==> src/rtl/if_fetch_unit_pkg.sv <==
// Shared pipeline definitions for the fetch stage and the IF/ID register.
package if_fetch_unit_pkg;

    localparam int unsigned DEFAULT_ADDR_W = 32;
    localparam int unsigned DEFAULT_DATA_W = 32;

    // All-zero word doubles as the bubble the IF/ID register resets to.
    localparam logic [31:0] NOP_INSTR = 32'h0000_0000;

    typedef enum logic [1:0] {
        StReq,
        StHold,
        StKill
    } fetch_state_e;

endpackage

==> src/rtl/if_fetch_unit.sv <==
// Instruction fetch stage: owns the PC, talks req/ready to instruction memory and
// feeds the IF/ID register, absorbing stalls, redirects and memory wait states.
module if_fetch_unit
    import if_fetch_unit_pkg::*;
#(
    parameter int unsigned       ADDR_W   = DEFAULT_ADDR_W,
    parameter int unsigned       DATA_W   = DEFAULT_DATA_W,
    parameter logic [ADDR_W-1:0] RESET_PC = '0
) (
    input  logic              clock,
    input  logic              startin,
    input  logic              stall,
    input  logic              redirect,
    input  logic [ADDR_W-1:0] redirect_pc,
    output logic              imem_req,
    output logic [ADDR_W-1:0] imem_addr,
    input  logic              imem_ready,
    input  logic [DATA_W-1:0] imem_rdata,
    output logic [DATA_W-1:0] instruction_out,
    output logic [ADDR_W-1:0] pc_plus_4_out,
    output logic              ifid_write
);

    localparam logic [DATA_W-1:0] Nop = DATA_W'(NOP_INSTR);

    fetch_state_e      state_q, state_d;
    logic [ADDR_W-1:0] pc_q, pc_d;
    logic [ADDR_W-1:0] kill_addr_q, kill_addr_d;
    logic [DATA_W-1:0] hold_instr_q, hold_instr_d;
    logic [ADDR_W-1:0] hold_pc4_q, hold_pc4_d;
    logic [ADDR_W-1:0] pc_plus_4;

    assign pc_plus_4 = pc_q + ADDR_W'(4);

    always_comb begin
        state_d         = state_q;
        pc_d            = pc_q;
        kill_addr_d     = kill_addr_q;
        hold_instr_d    = hold_instr_q;
        hold_pc4_d      = hold_pc4_q;
        imem_req        = 1'b0;
        imem_addr       = pc_q;
        ifid_write      = 1'b0;
        instruction_out = Nop;
        pc_plus_4_out   = pc_q;

        if (startin) begin
            ifid_write    = 1'b1;
            pc_plus_4_out = '0;
            state_d       = StReq;
            pc_d          = RESET_PC;
            kill_addr_d   = '0;
            hold_instr_d  = '0;
            hold_pc4_d    = '0;
        end else begin
            unique case (state_q)
                StReq: begin
                    imem_req = 1'b1;
                    if (imem_ready) begin
                        pc_d = pc_plus_4;
                        if (stall) begin
                            hold_instr_d = imem_rdata;
                            hold_pc4_d   = pc_plus_4;
                            state_d      = StHold;
                        end else begin
                            ifid_write      = 1'b1;
                            instruction_out = imem_rdata;
                            pc_plus_4_out   = pc_plus_4;
                        end
                    end else begin
                        // Memory wait: push a bubble unless decode is holding IF/ID.
                        ifid_write = !stall;
                    end
                end
                StHold: begin
                    instruction_out = hold_instr_q;
                    pc_plus_4_out   = hold_pc4_q;
                    ifid_write      = !stall;
                    if (!stall) state_d = StReq;
                end
                StKill: begin
                    imem_req   = 1'b1;
                    imem_addr  = kill_addr_q;
                    ifid_write = !stall;
                    if (imem_ready) state_d = StReq;
                end
                default: state_d = StReq;
            endcase

            // Flush wins over stall; an orphaned request must still drain in StKill.
            if (redirect) begin
                ifid_write      = 1'b1;
                instruction_out = Nop;
                pc_plus_4_out   = '0;
                pc_d            = {redirect_pc[ADDR_W-1:2], 2'b00};
                unique case (state_q)
                    StReq: begin
                        if (imem_ready) begin
                            state_d = StReq;
                        end else begin
                            kill_addr_d = pc_q;
                            state_d     = StKill;
                        end
                    end
                    StHold:  state_d = StReq;
                    StKill:  state_d = imem_ready ? StReq : StKill;
                    default: state_d = StReq;
                endcase
            end
        end
    end

    always_ff @(posedge clock) begin
        state_q      <= state_d;
        pc_q         <= pc_d;
        kill_addr_q  <= kill_addr_d;
        hold_instr_q <= hold_instr_d;
        hold_pc4_q   <= hold_pc4_d;
    end

endmodule
==> config.mk <==
export PLATFORM = asap7
export DESIGN_NAME = if_fetch_unit
export DESIGN_NICKNAME = d
export VERILOG_FILES = /design/src/rtl/if_fetch_unit_pkg.sv /design/src/rtl/if_fetch_unit.sv
export SDC_FILE = /design/constraint.sdc
export NUM_CORES = 1
export LEC_CHECK = 0
export BUFFER_PORTS_ARGS = -buffer_cell BUFx2_ASAP7_75t_R
export CORE_ASPECT_RATIO = 1.25
export CORE_UTILIZATION = 25
export CORNER = BC
export DETAILED_ROUTE_END_ITERATION = 8
export GPL_ROUTABILITY_DRIVEN = 0
export PLACE_DENSITY = 0.42
export SYNTH_ARGS = -nofsm -noshare
export SYNTH_HDL_FRONTEND = slang
export SYNTH_SLANG_ARGS = --single-unit
==> constraint.sdc <==
# times in ps, capacitances in fF
create_clock -name clock -period 460 [get_ports clock]
set_input_delay 69 -clock clock [delete_from_list [all_inputs] [get_ports clock]]
set_output_delay 69 -clock clock [all_outputs]
set_load 0.5 [all_outputs]
# Word-level counts from Yosys, hierarchy flattened
# Index checks and enable logic that the tools add are counted.
dict set report totals {
  latch_bits 0
  ff_bits 130
  mem_count 0
  mem_bits_ro 0
  input_bits 69
  output_inout_bits 98
  ramBits 0
}
dict set report classes {
  order_cmp 0
  bitwise 1
  div 0
  eq_ne 6
  n_mux 30
  add_sub_neg 1
  n_shift 0
  multipliers 0
  n_reduce_logical 12
}
# op n
set ops {}
lappend ops {{$mux 32} 13}
lappend ops {{$pmux 32 s2} 2}
lappend ops {{$add 32x3->32 const B} 1}
lappend ops {{$mux 2} 7}
lappend ops {{$ne 3x3->1 const B} 4}
lappend ops {{$mux 1} 6}
lappend ops {{$pmux 2 s3} 1}
lappend ops {{$reduce_and 3->1} 2}
lappend ops {{$reduce_or 2->1} 3}
lappend ops {{$reduce_and 2->1} 2}
lappend ops {{$reduce_and 4->1} 1}
lappend ops {{$reduce_bool 2->1} 2}
lappend ops {{$eq 2x1->1 const B} 1}
lappend ops {{$eq 2x2->1 const B} 1}
lappend ops {{$logic_not 2->1} 1}
lappend ops {{$pmux 1 s2} 1}
lappend ops {{$logic_not 1->1} 1}
lappend ops {{$not 1->1} 1}

# Longest topological paths before layout
# Gate-level depths: netlist (run 1).
dict set report depth {
  ltp_word 6
  depth_mapped 8
}

# Worst setup path after synthesis (run 1)
# No wires, ideal clock.
dict set report synth_path {
  kind {reg-to-output}
  start {register pc_q[6]}
  end {output pc_plus_4_out[24]}
  stages_incl_launch_ff 8
  arrival_time_ps 213.6
  setup_slack_ps 177.4
  path_buffers 2
  path_cell_list {DFFHQNx1 -> BUFx4f -> OR5x1 -> OR3x1 -> BUFx3 -> OR4x1 -> XNOR2x1 -> AO32x1}
}
dict set report synth_via {
  elab_chain_cells 6
}
# item line_no
set synth_rtl {}
lappend synth_rtl {{start: declaration} if_fetch_unit.sv:27} ;# logic [ADDR_W-1:0] pc_q, pc_d;
lappend synth_rtl {{start signal: assignment} if_fetch_unit.sv:115} ;# pc_q <= pc_d;
lappend synth_rtl {{$add 32x3->32} if_fetch_unit.sv:33} ;# assign pc_plus_4 = pc_q + ADDR_W'(4);
lappend synth_rtl {{$mux 32} if_fetch_unit.sv:61} ;# if (stall) begin
lappend synth_rtl {{$mux 32} if_fetch_unit.sv:59} ;# if (imem_ready) begin
lappend synth_rtl {{$pmux 32 s2} if_fetch_unit.sv:56} ;# unique case (state_q)
lappend synth_rtl {{$mux 32} if_fetch_unit.sv:91} ;# if (redirect) begin
lappend synth_rtl {{$mux 32} if_fetch_unit.sv:47} ;# if (startin) begin
lappend synth_rtl {{end: declaration} if_fetch_unit.sv:20} ;# output logic [ADDR_W-1:0] pc_plus_4_out,
# No other way between the ends.

# Worst setup path in the final report (run 1)
dict set report layout_path {
  start {register pc_q[3]}
  end {output pc_plus_4_out[24]}
}
# The elaborated chain is that of the path after synthesis.

==> impl_results.html, run 1 <==
<table>
<tr><th>Metric</th><th>Value</th></tr>
<tr><th colspan="2">Global route</th></tr>
<tr><td>Maximum number of pins on one net before global-route repair</td><td>61</td></tr>
<tr><td>Global-route total usage across every layer</td><td>0.07685</td></tr>
<tr><td>Total grt overflow</td><td>0</td></tr>
<tr><td>Via count of the first global-routing pass</td><td>8,498</td></tr>
<tr><td>Wire length of the first global-routing pass</td><td>5.187 mm</td></tr>
<tr><th colspan="2">Timing</th></tr>
<tr><td>Setup repair after global routing missed its margin</td><td>no</td></tr>
<tr><td>Timing-limited maximum frequency</td><td>2.372 GHz</td></tr>
<tr><td>Worst Hold Slack</td><td>25.82 ps</td></tr>
<tr><td>Final-report setup violation count</td><td>0</td></tr>
<tr><td>Share of the cycle needed by the critical path after routing</td><td>0.9166</td></tr>
<tr><td>Period minus WS final</td><td>421.6 ps</td></tr>
<tr><td>Total negative slack</td><td>0 ps</td></tr>
<tr><td>Slew at the pin with the worst max-slew slack</td><td>180.5 ps</td></tr>
<tr><td>Max-slew violations</td><td>0</td></tr>
<tr><td>Count of final hold-check violations</td><td>0</td></tr>
<tr><td>Clock skew</td><td>5.140 ps</td></tr>
<tr><td>Remaining max-slew budget at the tightest pin</td><td>0.4360</td></tr>
<tr><th colspan="2">Clock tree</th></tr>
<tr><td>Clock Tree Buf Depth</td><td>2</td></tr>
<tr><td>CTS root buf</td><td>BUFx8</td></tr>
<tr><td>Hold-fix buffers, CTS</td><td>0</td></tr>
<tr><td># H-tree levels</td><td>4</td></tr>
<tr><td>Clock tree from TritonCTS</td><td>done</td></tr>
<tr><td>Setup Buffers After CTS</td><td>0</td></tr>
<tr><td>Post-cts resize count</td><td>0</td></tr>
<tr><td>Clock insertion delay at the later pin of the skew report</td><td>60 ps</td></tr>
<tr><td>Clock sink count</td><td>124</td></tr>
<tr><td>Number of CTS-inserted buffers</td><td>17</td></tr>
<tr><td>Clock Pin Slew Worst Setup and Hold Paths</td><td>9 ps</td></tr>
<tr><th colspan="2">Setup path</th></tr>
<tr><td>Start point of the critical path</td><td>pc_q[3]</td></tr>
<tr><td>Kind of end point of the critical path</td><td>output port</td></tr>
<tr><td>Kind of launch point of the worst setup path</td><td>flop</td></tr>
<tr><td>Critical path data required time</td><td>391 ps</td></tr>
<tr><td>Count of buffering cells on the critical path with inverters included</td><td>1</td></tr>
<tr><td>Max incr delay on CP</td><td>62 ps</td></tr>
<tr><td>Crit-path leading delay family</td><td>simple AND/OR/NAND/NOR gates</td></tr>
<tr><td>Crit-path cells</td><td>OR5x1 -&gt; OR3x1 -&gt; OR4x1 -&gt; XNOR2x1 -&gt; AO32x1 -&gt; BUFx2</td></tr>
<tr><td>Signal arrival time at the worst endpoint</td><td>353 ps</td></tr>
<tr><td>Startpoint of the lowest-slack register-to-register path</td><td>state_q[1]</td></tr>
<tr><td>CP Max Fanout</td><td>10</td></tr>
<tr><td>Cell with the biggest individual delay on the critical path</td><td>OR5x1</td></tr>
<tr><td>Worst reg-to-reg setup slack</td><td>121 ps</td></tr>
<tr><td>Kind of critical path</td><td>flop to output port</td></tr>
<tr><th colspan="2">Drt</th></tr>
<tr><td>Via total after detailed routing</td><td>9,452</td></tr>
<tr><td>Avg Vias per Cell</td><td>7.691</td></tr>
<tr><td>Routed WL</td><td>3.568 mm</td></tr>
<tr><td>Count of antenna-violating nets left after detailed routing</td><td>0</td></tr>
<tr><td>DRC</td><td>0</td></tr>
<tr><td>Detailed Routing Iterations Pass 1</td><td>4</td></tr>
<tr><td>Initial drt markers</td><td>242</td></tr>
<tr><td>Average routed wire per standard cell</td><td>2.903 um</td></tr>
<tr><th colspan="2">Floorplanning</th></tr>
<tr><td>Number of rows created at floorplan</td><td>88</td></tr>
<tr><td>Starting density of the core</td><td>0.2539</td></tr>
<tr><td>Width of the chip</td><td>21.24 um</td></tr>
<tr><td>Core region area</td><td>455.5 um^2</td></tr>
<tr><td>IO Pins</td><td>167</td></tr>
<tr><td>Total die area</td><td>553.2 um^2</td></tr>
<tr><td>Y dimension of the die</td><td>26.05 um</td></tr>
<tr><th colspan="2">Placement</th></tr>
<tr><td>Detailed-placement wirelength estimate</td><td>2.422 mm</td></tr>
<tr><td>IO Port Bufs</td><td>160</td></tr>
<tr><th colspan="2">Run</th></tr>
<tr><td>Max-Cap Viols</td><td>0</td></tr>
<tr><th colspan="2">Yosys</th></tr>
<tr><td>Post-synth design cell area</td><td>115.7 um^2</td></tr>
<tr><td>Number of distinct library cells after synthesis</td><td>40</td></tr>
<tr><td>FFs w/ async S/R, synth</td><td>0</td></tr>
<tr><td>Warnings, synthesis</td><td>1</td></tr>
<tr><td>Share of the yosys chip area belonging to registers</td><td>0.3126</td></tr>
<tr><td>Adder and majority cell fraction of the synthesized area</td><td>0</td></tr>
<tr><td>Mean Syn Cell Area</td><td>0.1211 um^2</td></tr>
<tr><td>Xor and xnor area share after synthesis</td><td>0.02370</td></tr>
<tr><td>Cells after synthesis</td><td>955</td></tr>
<tr><td>Most frequently used flop master after synthesis</td><td>DFFHQNx1</td></tr>
<tr><td>Post-synthesis share of cell area spent on and, or, nand and nor gates</td><td>0.2243</td></tr>
<tr><td>Dominant combinational cell family by area after synthesis</td><td>compound AO/OA/AOI/OAI gates</td></tr>
<tr><td>Area fraction in compound gates after synthesis</td><td>0.3313</td></tr>
<tr><td>Post-synthesis register bit count</td><td>124</td></tr>
<tr><th colspan="2">Min path</th></tr>
<tr><td>Hold_sp</td><td>redirect_pc[19]</td></tr>
<tr><td>Type of the most critical hold path</td><td>input port to flop</td></tr>
<tr><th colspan="2">Finish</th></tr>
<tr><td>Fraction of final layout cells sized beyond drive strength 1</td><td>0.4397</td></tr>
<tr><td>Number of nets in the final layout</td><td>1,109</td></tr>
<tr><td>Antenna cells</td><td>0</td></tr>
<tr><td>Post-synthesis to final-layout area growth</td><td>15.45%</td></tr>
<tr><td>Fillers</td><td>2,207</td></tr>
<tr><th colspan="2">Pwr</th></tr>
<tr><td>Logic gate share of total power</td><td>0.162</td></tr>
<tr><td>Share of total power consumed by net switching</td><td>0.2485</td></tr>
<tr><td>Sw power</td><td>0.0003390 W</td></tr>
<tr><td>PwrDens</td><td>10,210 nW/um^2</td></tr>
<tr><td>Int Pwr</td><td>0.001025 W</td></tr>
<tr><td>Power share of the clock group</td><td>0.493</td></tr>
<tr><td>Sequential Power Share</td><td>0.345</td></tr>
<tr><td>Lkg Pwr</td><td>83.54 nW</td></tr>
<tr><td>Maximum resistive drop on vdd</td><td>4026 uV</td></tr>
<tr><th colspan="2">Outcome</th></tr>
<tr><td>Outcome</td><td>finished clean</td></tr>
</table>
worst reg2reg max path, delay by kind of cell, from the launching register on:
kind,cells,stage delay [ps]
compound gates,1,50
simple gates,2,130
flops,1,62
buf+inv,2,92
cell usage in the layout, fill, tap and decap left out, types with 5 or more instances in the layout:
cell type | synthesis | layout
AND2x2 | 54 | 54
AND3x1 | 22 | 21
AND4x1 | 6 | 6
AO21x1 | 52 | 52
AO221x1 | 7 | 7
AO22x1 | 5 | 5
AO32x1 | 46 | 46
AOI211x1 | 5 | 5
AOI21x1 | 12 | 12
AOI221x1 | 6 | 6
BUFx12 | 0 | 8
BUFx16f | 0 | 16
BUFx2 | 104 | 164
BUFx3 | 7 | 14
DFFHQNx1 | 124 | 124
INVx1 | 89 | 88
NAND2x1 | 77 | 76
NOR2x1 | 24 | 24
NOR3x1 | 5 | 5
OA211x2 | 84 | 84
OA21x2 | 71 | 71
OA22x2 | 7 | 7
OAI21x1 | 12 | 12
OAI22x1 | 12 | 12
OR2x2 | 9 | 9
OR3x1 | 47 | 47
OR4x1 | 23 | 23
OR5x1 | 5 | 5
XNOR2x2 | 10 | 10
XOR2x2 | 6 | 6
cells by family (layout without fill, tap and decap cells):
family,after synthesis,after routing
other,1,4
buffers and inverters,203,298
flip-flops,124,124
AND/OR/NAND/NOR,281,281
XOR/XNOR,17,17
AO/OA/AOI/OAI,329,329
state kept, by name (all words and copies together), names as in the netlist:
register / cells
hold_instr_q: 32
pc_q: 30
hold_pc4_q: 30
kill_addr_q: 30
state_q: 2
cell usage after synthesis (5+ instances only):
cell type,number,share of area
OR4x1,23,0.020
OA211x2,84,0.085
AO32x1,46,0.046
OAI21x1,12,0.012
AOI21x1,12,0.012
AND4x1,6,0.0053
XOR2x2,6,0.0083
OA21x2,71,0.063
INVx1,89,0.034
BUFx2,104,0.066
AOI211x1,5,0.0076
AO21x1,52,0.039
DFFHQNx1,124,0.31
AO22x1,5,0.0057
NOR3x1,5,0.0069
OR2x2,9,0.0068
XNOR2x2,10,0.014
BUFx3,7,0.0053
AO221x1,7,0.0088
NAND2x1,77,0.058
OR5x1,5,0.0050
OA22x2,7,0.0088
NOR2x1,24,0.018
AND2x2,54,0.041
OR3x1,47,0.036
AND3x1,22,0.017
AOI221x1,6,0.011
OAI22x1,12,0.015
power groups by stage:
| stage | Sequential (W) | Clock, W | Combinational, W |
|---|---|---|---|
| floorplan | 0.000465 | 0 | 0.000190 |
| global placement | 0.000481 | 0 | 0.000223 |
| detailed placement | 0.000481 | 0 | 0.000223 |
| CTS | 0.000471 | 0.000682 | 0.000224 |
| global route | 0.000472 | 0.000697 | 0.000233 |
| finish | 0.000471 | 0.000672 | 0.000221 |
per-stage QoR:
step	power, W	util	setup WS (ps)	std cells	cell area (um^2)
finish	0.001364	0.2932	38.39	1229	133.5
global route	0.001402	0.2932	25.08	1229	133.5
CTS	0.001377	0.2932	31.36	1229	133.5
detailed placement	0.0007034	0.2761	99.26	1197	125.8
floorplan	0.0006550	-	177.4	958	115.8
global placement	0.0007031	0.2761	100.0	1197	125.8
layer usage:
metal,wire length [um],global-route usage,part of all wire,vias to the layer above
M1,-,-,-,3576
M2,1477,0.1716,0.41,5317
M3,1758,0.1568,0.49,474
M4,245,0.02379,0.069,85
M5,86,0.02078,0.024,0
M6,0,0,0,0
M7,0,0,0,-
worst paths after layout:
kind,endpoint,cells after the start
worst min-delay path,pc_q[19],2
worst min register to register,hold_pc4_q[16],1
worst max-delay path,pc_plus_4_out[24],6
worst max register to register,hold_instr_q[0],5
area by class of cell:
cell class | count | area, um^2 | area share
clock inverters | 1 | 0.07290 | 0.0005459
repair buffers | 177 | 13.33 | 0.09979
well taps | 176 | 5.132 | 0.03843
clock buffers | 31 | 7.698 | 0.05765
inverters | 89 | 3.907 | 0.02926
multi-input cells | 627 | 67.07 | 0.5022
flip-flops and latches | 124 | 36.16 | 0.2708
tie cells | 4 | 0.1750 | 0.001310
Power figures use the tool's default switching activity.
==> run 2, diff against run 1 <==
clock period = 427 ps   (was 460 ps; I/O delays follow)
==> run 2 against run 1 <==
Compared with the run above:
- routed wire length increased by 0.11%
- critical path depth did not move
- sequential share of layout area decreased by 0.053 points
- largest cell class unchanged
==> impl_results.html, run 2 (synthesis gave the netlist of run 1 again) <==
<table>
<tr><th>Metric</th><th>Value</th></tr>
<tr><th colspan="2">Drt</th></tr>
<tr><td>Count of antenna-violating nets left after detailed routing</td><td>0</td></tr>
<tr><td>Detailed Routing Iterations Pass 1</td><td>4</td></tr>
<tr><td>Routed WL</td><td>3.572 mm</td></tr>
<tr><td>DRC</td><td>0</td></tr>
<tr><td>Avg Vias per Cell</td><td>7.600</td></tr>
<tr><td>Initial drt markers</td><td>210</td></tr>
<tr><td>Average routed wire per standard cell</td><td>2.890 um</td></tr>
<tr><td>Via total after detailed routing</td><td>9,393</td></tr>
<tr><th colspan="2">Setup path</th></tr>
<tr><td>Startpoint of the lowest-slack register-to-register path</td><td>state_q[0]</td></tr>
<tr><td>Critical R2R Capture</td><td>hold_pc4_q[29]</td></tr>
<tr><td>Signal arrival time at the worst endpoint</td><td>344 ps</td></tr>
<tr><td>Critical path data required time</td><td>363 ps</td></tr>
<tr><td>Worst reg-to-reg setup slack</td><td>140 ps</td></tr>
<tr><td>CP Max Fanout</td><td>9</td></tr>
<tr><td>Kind of end point of the critical path</td><td>output port</td></tr>
<tr><td>Kind of critical path</td><td>flop to output port</td></tr>
<tr><td>Depth of the most critical reg-to-reg path</td><td>5</td></tr>
<tr><td>Kind of launch point of the worst setup path</td><td>flop</td></tr>
<tr><th colspan="2">Clock tree</th></tr>
<tr><td>Clock Tree Buf Depth</td><td>2</td></tr>
<tr><td>Number of CTS-inserted buffers</td><td>17</td></tr>
<tr><td>Clock sink count</td><td>124</td></tr>
<tr><td>Clock Pin Slew Worst Setup and Hold Paths</td><td>10 ps</td></tr>
<tr><td># H-tree levels</td><td>4</td></tr>
<tr><td>Post-cts resize count</td><td>0</td></tr>
<tr><td>Setup Buffers After CTS</td><td>0</td></tr>
<tr><td>Clock insertion delay at the later pin of the skew report</td><td>61 ps</td></tr>
<tr><td>CTS root buf</td><td>BUFx8</td></tr>
<tr><td>Hold-fix buffers, CTS</td><td>0</td></tr>
<tr><td>Clock tree from TritonCTS</td><td>done</td></tr>
<tr><th colspan="2">Finish</th></tr>
<tr><td>Commonest cells after routing, fill and taps aside</td><td>BUFx2 (165), DFFHQNx1 (124), INVx1 (88)</td></tr>
<tr><td>Antenna cells</td><td>0</td></tr>
<tr><td>Post-route cell area</td><td>133.8 um^2</td></tr>
<tr><td>Number of flip-flops in the largest register</td><td>32</td></tr>
<tr><td>Fillers</td><td>2,155</td></tr>
<tr><td>Fraction of final layout cells sized beyond drive strength 1</td><td>0.4434</td></tr>
<tr><td>Most common library cell in the layout ignoring fill and taps</td><td>BUFx2</td></tr>
<tr><td>Number of nets in the final layout</td><td>1,116</td></tr>
<tr><td>Most flop-heavy register</td><td>hold_instr_q</td></tr>
<tr><td>Post-synthesis to final-layout area growth</td><td>15.68%</td></tr>
<tr><th colspan="2">Min path</th></tr>
<tr><td>Hold_sp</td><td>redirect_pc[29]</td></tr>
<tr><td>Number of cells on the worst hold path</td><td>2</td></tr>
<tr><td>Sink of the worst hold path</td><td>pc_q[29]</td></tr>
<tr><td>Type of the most critical hold path</td><td>input port to flop</td></tr>
<tr><th colspan="2">Global route</th></tr>
<tr><td>Maximum number of pins on one net before global-route repair</td><td>52</td></tr>
<tr><td>Wire length of the first global-routing pass</td><td>5.190 mm</td></tr>
<tr><td>Total grt overflow</td><td>0</td></tr>
<tr><td>Global-route total usage across every layer</td><td>0.07709</td></tr>
<tr><td>Via count of the first global-routing pass</td><td>8,628</td></tr>
<tr><th colspan="2">Timing</th></tr>
<tr><td>Timing-limited maximum frequency</td><td>2.448 GHz</td></tr>
<tr><td>Total negative slack</td><td>0 ps</td></tr>
<tr><td>Setup repair after global routing missed its margin</td><td>no</td></tr>
<tr><td>Period minus WS final</td><td>408.4 ps</td></tr>
<tr><td>Slew at the pin with the worst max-slew slack</td><td>149.3 ps</td></tr>
<tr><td>Count of final hold-check violations</td><td>0</td></tr>
<tr><td>Remaining max-slew budget at the tightest pin</td><td>0.5335</td></tr>
<tr><td>Max-slew violations</td><td>0</td></tr>
<tr><td>Clock skew</td><td>5.279 ps</td></tr>
<tr><td>Final-report setup violation count</td><td>0</td></tr>
<tr><td>Share of the cycle needed by the critical path after routing</td><td>0.9565</td></tr>
<tr><th colspan="2">Floorplanning</th></tr>
<tr><td>Core region area</td><td>455.5 um^2</td></tr>
<tr><td>Total die area</td><td>553.2 um^2</td></tr>
<tr><td>IO Pins</td><td>167</td></tr>
<tr><td>Starting density of the core</td><td>0.2539</td></tr>
<tr><td>Width of the chip</td><td>21.24 um</td></tr>
<tr><td>Number of rows created at floorplan</td><td>88</td></tr>
<tr><td>Y dimension of the die</td><td>26.05 um</td></tr>
<tr><th colspan="2">Placement</th></tr>
<tr><td>IO Port Bufs</td><td>160</td></tr>
<tr><td>Detailed-placement wirelength estimate</td><td>2.435 mm</td></tr>
<tr><td>Post-placement cell area</td><td>126.3 um^2</td></tr>
<tr><th colspan="2">Run</th></tr>
<tr><td>Max-Cap Viols</td><td>0</td></tr>
<tr><th colspan="2">Pwr</th></tr>
<tr><td>Lkg Pwr</td><td>83.73 nW</td></tr>
<tr><td>PwrDens</td><td>10,820 nW/um^2</td></tr>
<tr><td>Maximum resistive drop on vdd</td><td>4294 uV</td></tr>
<tr><th colspan="2">Outcome</th></tr>
<tr><td>Outcome</td><td>finished clean</td></tr>
</table>
run 2: power breakdown:
| part | internal [W] | switching (W) | total [W] |
|---|---|---|---|
| Clock | 0.000484 | 0.000219 | 0.000703 |
| Combinational | 0.000121 | 0.000119 | 0.000240 |
| Sequential | 0.000477 | 0.0000282 | 0.000505 |
| Total | 0.00108 | 0.000366 | 0.00145 |
run 2: worst max path at each step:
stage | start | end | slack, ps | depth (start not counted)
after floorplan | pc_q[6] | pc_plus_4_out[24] | 149 | 7
after global placement | pc_q[5] | pc_plus_4_out[24] | 82 | 6
after detailed placement | pc_q[6] | pc_plus_4_out[24] | 81 | 6
after CTS | pc_q[6] | pc_plus_4_out[24] | 10 | 6
after global routing | pc_q[6] | pc_plus_4_out[24] | 7 | 6
final | pc_q[5] | pc_plus_4_out[24] | 19 | 6
run 2: worst max-delay path, stage by stage (launching register included):
cell      delay, ps
DFFHQNx1         55
OR5x1            62
OR3x1            54
OR4x1            43
XNOR2x1          23
AO32x1           27
BUFx2            15
run 2: layout make-up:
type | count | area [um^2] | area share
clock buffer | 30 | 7.392 | 0.05525
clock inverter | 2 | 0.1458 | 0.001090
inverter | 89 | 3.907 | 0.02920
multi-input combinational | 627 | 67.07 | 0.5013
sequential | 124 | 36.16 | 0.2702
tap | 176 | 5.132 | 0.03836
tie | 4 | 0.1750 | 0.001308
timing repair buffer | 184 | 13.82 | 0.1033
run 2: through the flow:
stage                     total power [W]  cells  worst slack (ps)  utilization  hold WS, ps
after floorplan                 0.0007056    958             149.3            -        38.96
after global placement          0.0007574   1204             81.70       0.2772        40.07
after detailed placement        0.0007580   1204             81.45       0.2772        40.30
after CTS                        0.001464   1236             9.777       0.2938        15.88
after global routing             0.001489   1236             6.809       0.2938        16.39
final                            0.001448   1236             18.56       0.2938        20.13
run 2: layer usage:
metal  wire length [um]  part of all wire  global-route usage
M2                 1460              0.41              0.1682
M3                 1750              0.49              0.1582
M4                  263             0.074             0.02658
M5                   97             0.027             0.02144
M6                    0                 0                   0
M7                    0                 0                   0
==> run 3, diff against run 2 <==
CORE_ASPECT_RATIO = 0.5   (was 1.25)
CORE_UTILIZATION = 57   (was 25)
CTS_CLUSTER_SIZE = 40   (was unset)
PLACE_DENSITY = 0.8   (was 0.42)
==> run 3 against run 2 <==
Compared with the run above:
- sequential power about the same
- sequential share of layout area up 1.0 points
- cell count is 8.8% lower
- fmax increased by 1.9%
- worst hold slack got worse by 6.8 ps
- final area decreased by 3.7%
- global-route usage increased by 5.2 points
- core utilization grew 35 points
- combinational power down 3%
- clock-buffer cell count decreased by 3
- critical path type unchanged
- critical endpoint unchanged
- largest cell class unchanged
==> impl_results.html, run 3 (synthesis gave the netlist of run 1 again) <==
<table>
<tr><th>Metric</th><th>Value</th></tr>
<tr><th colspan="2">Floorplanning</th></tr>
<tr><td>Core region area</td><td>200.7 um^2</td></tr>
<tr><td>Number of rows created at floorplan</td><td>37</td></tr>
<tr><td>IO Pins</td><td>167</td></tr>
<tr><td>Starting density of the core</td><td>0.5764</td></tr>
<tr><td>Y dimension of the die</td><td>12.07 um</td></tr>
<tr><td>Width of the chip</td><td>22.15 um</td></tr>
<tr><td>Total die area</td><td>267.4 um^2</td></tr>
<tr><th colspan="2">Placement</th></tr>
<tr><td>Detailed-placement wirelength estimate</td><td>1.933 mm</td></tr>
<tr><td>IO Port Bufs</td><td>160</td></tr>
<tr><td>Post-placement cell area</td><td>122.6 um^2</td></tr>
<tr><th colspan="2">Global route</th></tr>
<tr><td>Via count of the first global-routing pass</td><td>8,759</td></tr>
<tr><td>Maximum number of pins on one net before global-route repair</td><td>100</td></tr>
<tr><td>Total grt overflow</td><td>0</td></tr>
<tr><td>Wire length of the first global-routing pass</td><td>4.453 mm</td></tr>
<tr><td>Global-route total usage across every layer</td><td>0.1293</td></tr>
<tr><th colspan="2">Timing</th></tr>
<tr><td>Slew at the pin with the worst max-slew slack</td><td>183.6 ps</td></tr>
<tr><td>Timing-limited maximum frequency</td><td>2.494 GHz</td></tr>
<tr><td>Clock skew</td><td>4.337 ps</td></tr>
<tr><td>Final-report setup violation count</td><td>0</td></tr>
<tr><td>Worst Hold Slack</td><td>13.29 ps</td></tr>
<tr><td>Share of the cycle needed by the critical path after routing</td><td>0.9390</td></tr>
<tr><td>Max-slew violations</td><td>0</td></tr>
<tr><td>Setup repair after global routing missed its margin</td><td>no</td></tr>
<tr><td>Count of final hold-check violations</td><td>0</td></tr>
<tr><td>Remaining max-slew budget at the tightest pin</td><td>0.4263</td></tr>
<tr><td>Period minus WS final</td><td>400.9 ps</td></tr>
<tr><td>Total negative slack</td><td>0 ps</td></tr>
<tr><th colspan="2">Drt</th></tr>
<tr><td>DRC</td><td>0</td></tr>
<tr><td>Avg Vias per Cell</td><td>8.590</td></tr>
<tr><td>Detailed Routing Iterations Pass 1</td><td>4</td></tr>
<tr><td>Initial drt markers</td><td>243</td></tr>
<tr><td>Count of antenna-violating nets left after detailed routing</td><td>0</td></tr>
<tr><td>Average routed wire per standard cell</td><td>2.563 um</td></tr>
<tr><td>Routed WL</td><td>2.889 mm</td></tr>
<tr><td>Via total after detailed routing</td><td>9,681</td></tr>
<tr><th colspan="2">Pwr</th></tr>
<tr><td>Maximum resistive drop on vdd</td><td>3883 uV</td></tr>
<tr><td>Sw power</td><td>0.0003405 W</td></tr>
<tr><td>Int Pwr</td><td>0.0009883 W</td></tr>
<tr><td>Share of total power consumed by net switching</td><td>0.2562</td></tr>
<tr><td>Power share of the clock group</td><td>0.443</td></tr>
<tr><td>PwrDens</td><td>10,310 nW/um^2</td></tr>
<tr><td>Sequential Power Share</td><td>0.380</td></tr>
<tr><td>Lkg Pwr</td><td>81.60 nW</td></tr>
<tr><td>Total power after layout</td><td>0.001329 W</td></tr>
<tr><td>Logic gate share of total power</td><td>0.176</td></tr>
<tr><th colspan="2">Setup path</th></tr>
<tr><td>Kind of critical path</td><td>flop to output port</td></tr>
<tr><td>CP Max Fanout</td><td>11</td></tr>
<tr><td>Signal arrival time at the worst endpoint</td><td>337 ps</td></tr>
<tr><td>Top cell by count, worst path</td><td>OR4x1</td></tr>
<tr><td>Critical path data required time</td><td>363 ps</td></tr>
<tr><td>Max incr delay on CP</td><td>62 ps</td></tr>
<tr><td>Cell with the biggest individual delay on the critical path</td><td>DFFHQNx1</td></tr>
<tr><td>Crit-path cells</td><td>OR3x1 -&gt; OR4x1 -&gt; OR4x1 -&gt; XNOR2x1 -&gt; AO32x1 -&gt; BUFx2</td></tr>
<tr><td>Kind of end point of the critical path</td><td>output port</td></tr>
<tr><td>Kind of launch point of the worst setup path</td><td>flop</td></tr>
<tr><th colspan="2">Finish</th></tr>
<tr><td>Most flop-heavy register</td><td>hold_instr_q</td></tr>
<tr><td>Fraction of final layout cells sized beyond drive strength 1</td><td>0.4397</td></tr>
<tr><td>Antenna cells</td><td>0</td></tr>
<tr><td>Commonest cells after routing, fill and taps aside</td><td>BUFx2 (163), DFFHQNx1 (124), INVx1 (88)</td></tr>
<tr><td>Fillers</td><td>1,107</td></tr>
<tr><td>Most common library cell in the layout ignoring fill and taps</td><td>BUFx2</td></tr>
<tr><td>Core occupancy in the finished layout</td><td>0.6420</td></tr>
<tr><td>Post-route cell area</td><td>128.8 um^2</td></tr>
<tr><td>Number of flip-flops in the largest register</td><td>32</td></tr>
<tr><td>Post-synthesis to final-layout area growth</td><td>11.40%</td></tr>
<tr><td>Number of nets in the final layout</td><td>1,109</td></tr>
<tr><th colspan="2">Run</th></tr>
<tr><td>Max-Cap Viols</td><td>0</td></tr>
<tr><th colspan="2">Outcome</th></tr>
<tr><td>Outcome</td><td>finished clean</td></tr>
<tr><th colspan="2">Clock tree</th></tr>
<tr><td>Post-cts resize count</td><td>0</td></tr>
<tr><td>Clock sink count</td><td>124</td></tr>
<tr><td>CTS root buf</td><td>BUFx4</td></tr>
<tr><td>Clock tree from TritonCTS</td><td>done</td></tr>
<tr><td>Clock Pin Slew Worst Setup and Hold Paths</td><td>13 ps</td></tr>
<tr><td>Clock insertion delay at the later pin of the skew report</td><td>63 ps</td></tr>
<tr><td>Setup Buffers After CTS</td><td>0</td></tr>
<tr><td>Clock Tree Buf Depth</td><td>2</td></tr>
<tr><td>Hold-fix buffers, CTS</td><td>0</td></tr>
<tr><td>Number of CTS-inserted buffers</td><td>17</td></tr>
<tr><td># H-tree levels</td><td>4</td></tr>
<tr><th colspan="2">Min path</th></tr>
<tr><td>Type of the most critical hold path</td><td>input port to flop</td></tr>
</table>
-- run 3: cell count changes in the layout (fill, tap and decap cells not counted), sizes merged --
| cell | change |
|---|---|
| BUF | -10 |
| INV | +3 |
-- run 3: power by group through the flow --
stage | combinational [W] | sequential (W) | clock (W)
after global routing | 0.000244 | 0.000507 | 0.000607
after floorplan | 0.000204 | 0.000501 | 0
after global placement | 0.000230 | 0.000517 | 0
after detailed placement | 0.000232 | 0.000517 | 0
final | 0.000234 | 0.000506 | 0.000589
after CTS | 0.000234 | 0.000505 | 0.000591
-- run 3: worst max-delay path, delay by kind of cell (launching register included) --
kind	cells	cell delay, ps
AOI/OAI and AO/OA	1	24
buffers and inverters	1	14
and+or+nand+nor	3	146
DFF	1	62
xor gates and xnor gates	1	23
-- run 3: layout make-up --
type,count,area [um^2],area share
Timing Repair Buffer,177,13.15,0.1021
Clock inverter,5,0.3937,0.003055
Sequential cell,124,36.16,0.2806
Multi-Input combinational cell,627,67.07,0.5205
Inverter,89,3.907,0.03033
Tie cell,4,0.1750,0.001358
Clock buffer,27,5.832,0.04526
Tap cell,74,2.158,0.01675
-- run 3: worst paths after layout --
path / from / end / slack [ps] / cells after the start
setup / recovery: pc_q[9] / pc_plus_4_out[24] / 26 / 6
hold / removal: redirect_pc[29] / pc_q[29] / 13 / 2
setup reg to reg: state_q[1] / kill_addr_q[4] / 123 / 5
hold reg to reg: hold_pc4_q[15] / hold_pc4_q[15] / 41 / 1
-- run 3: routing by layer --
metal	wire [um]	up-vias	global-route usage
M7	0	-	0
M6	3	0	0
M5	115	2	0.04097
M4	434	137	0.04712
M3	1298	880	0.2377
M2	1037	5086	0.3113
M1	-	3576	-
-- run 3: metrics by stage --
step                std cells  worst slack, ps
floorplan                 958            149.3
global placement         1095            97.76
detailed placement       1095            96.12
CTS                      1127            27.14
global route             1127            16.83
finish                   1127            26.06
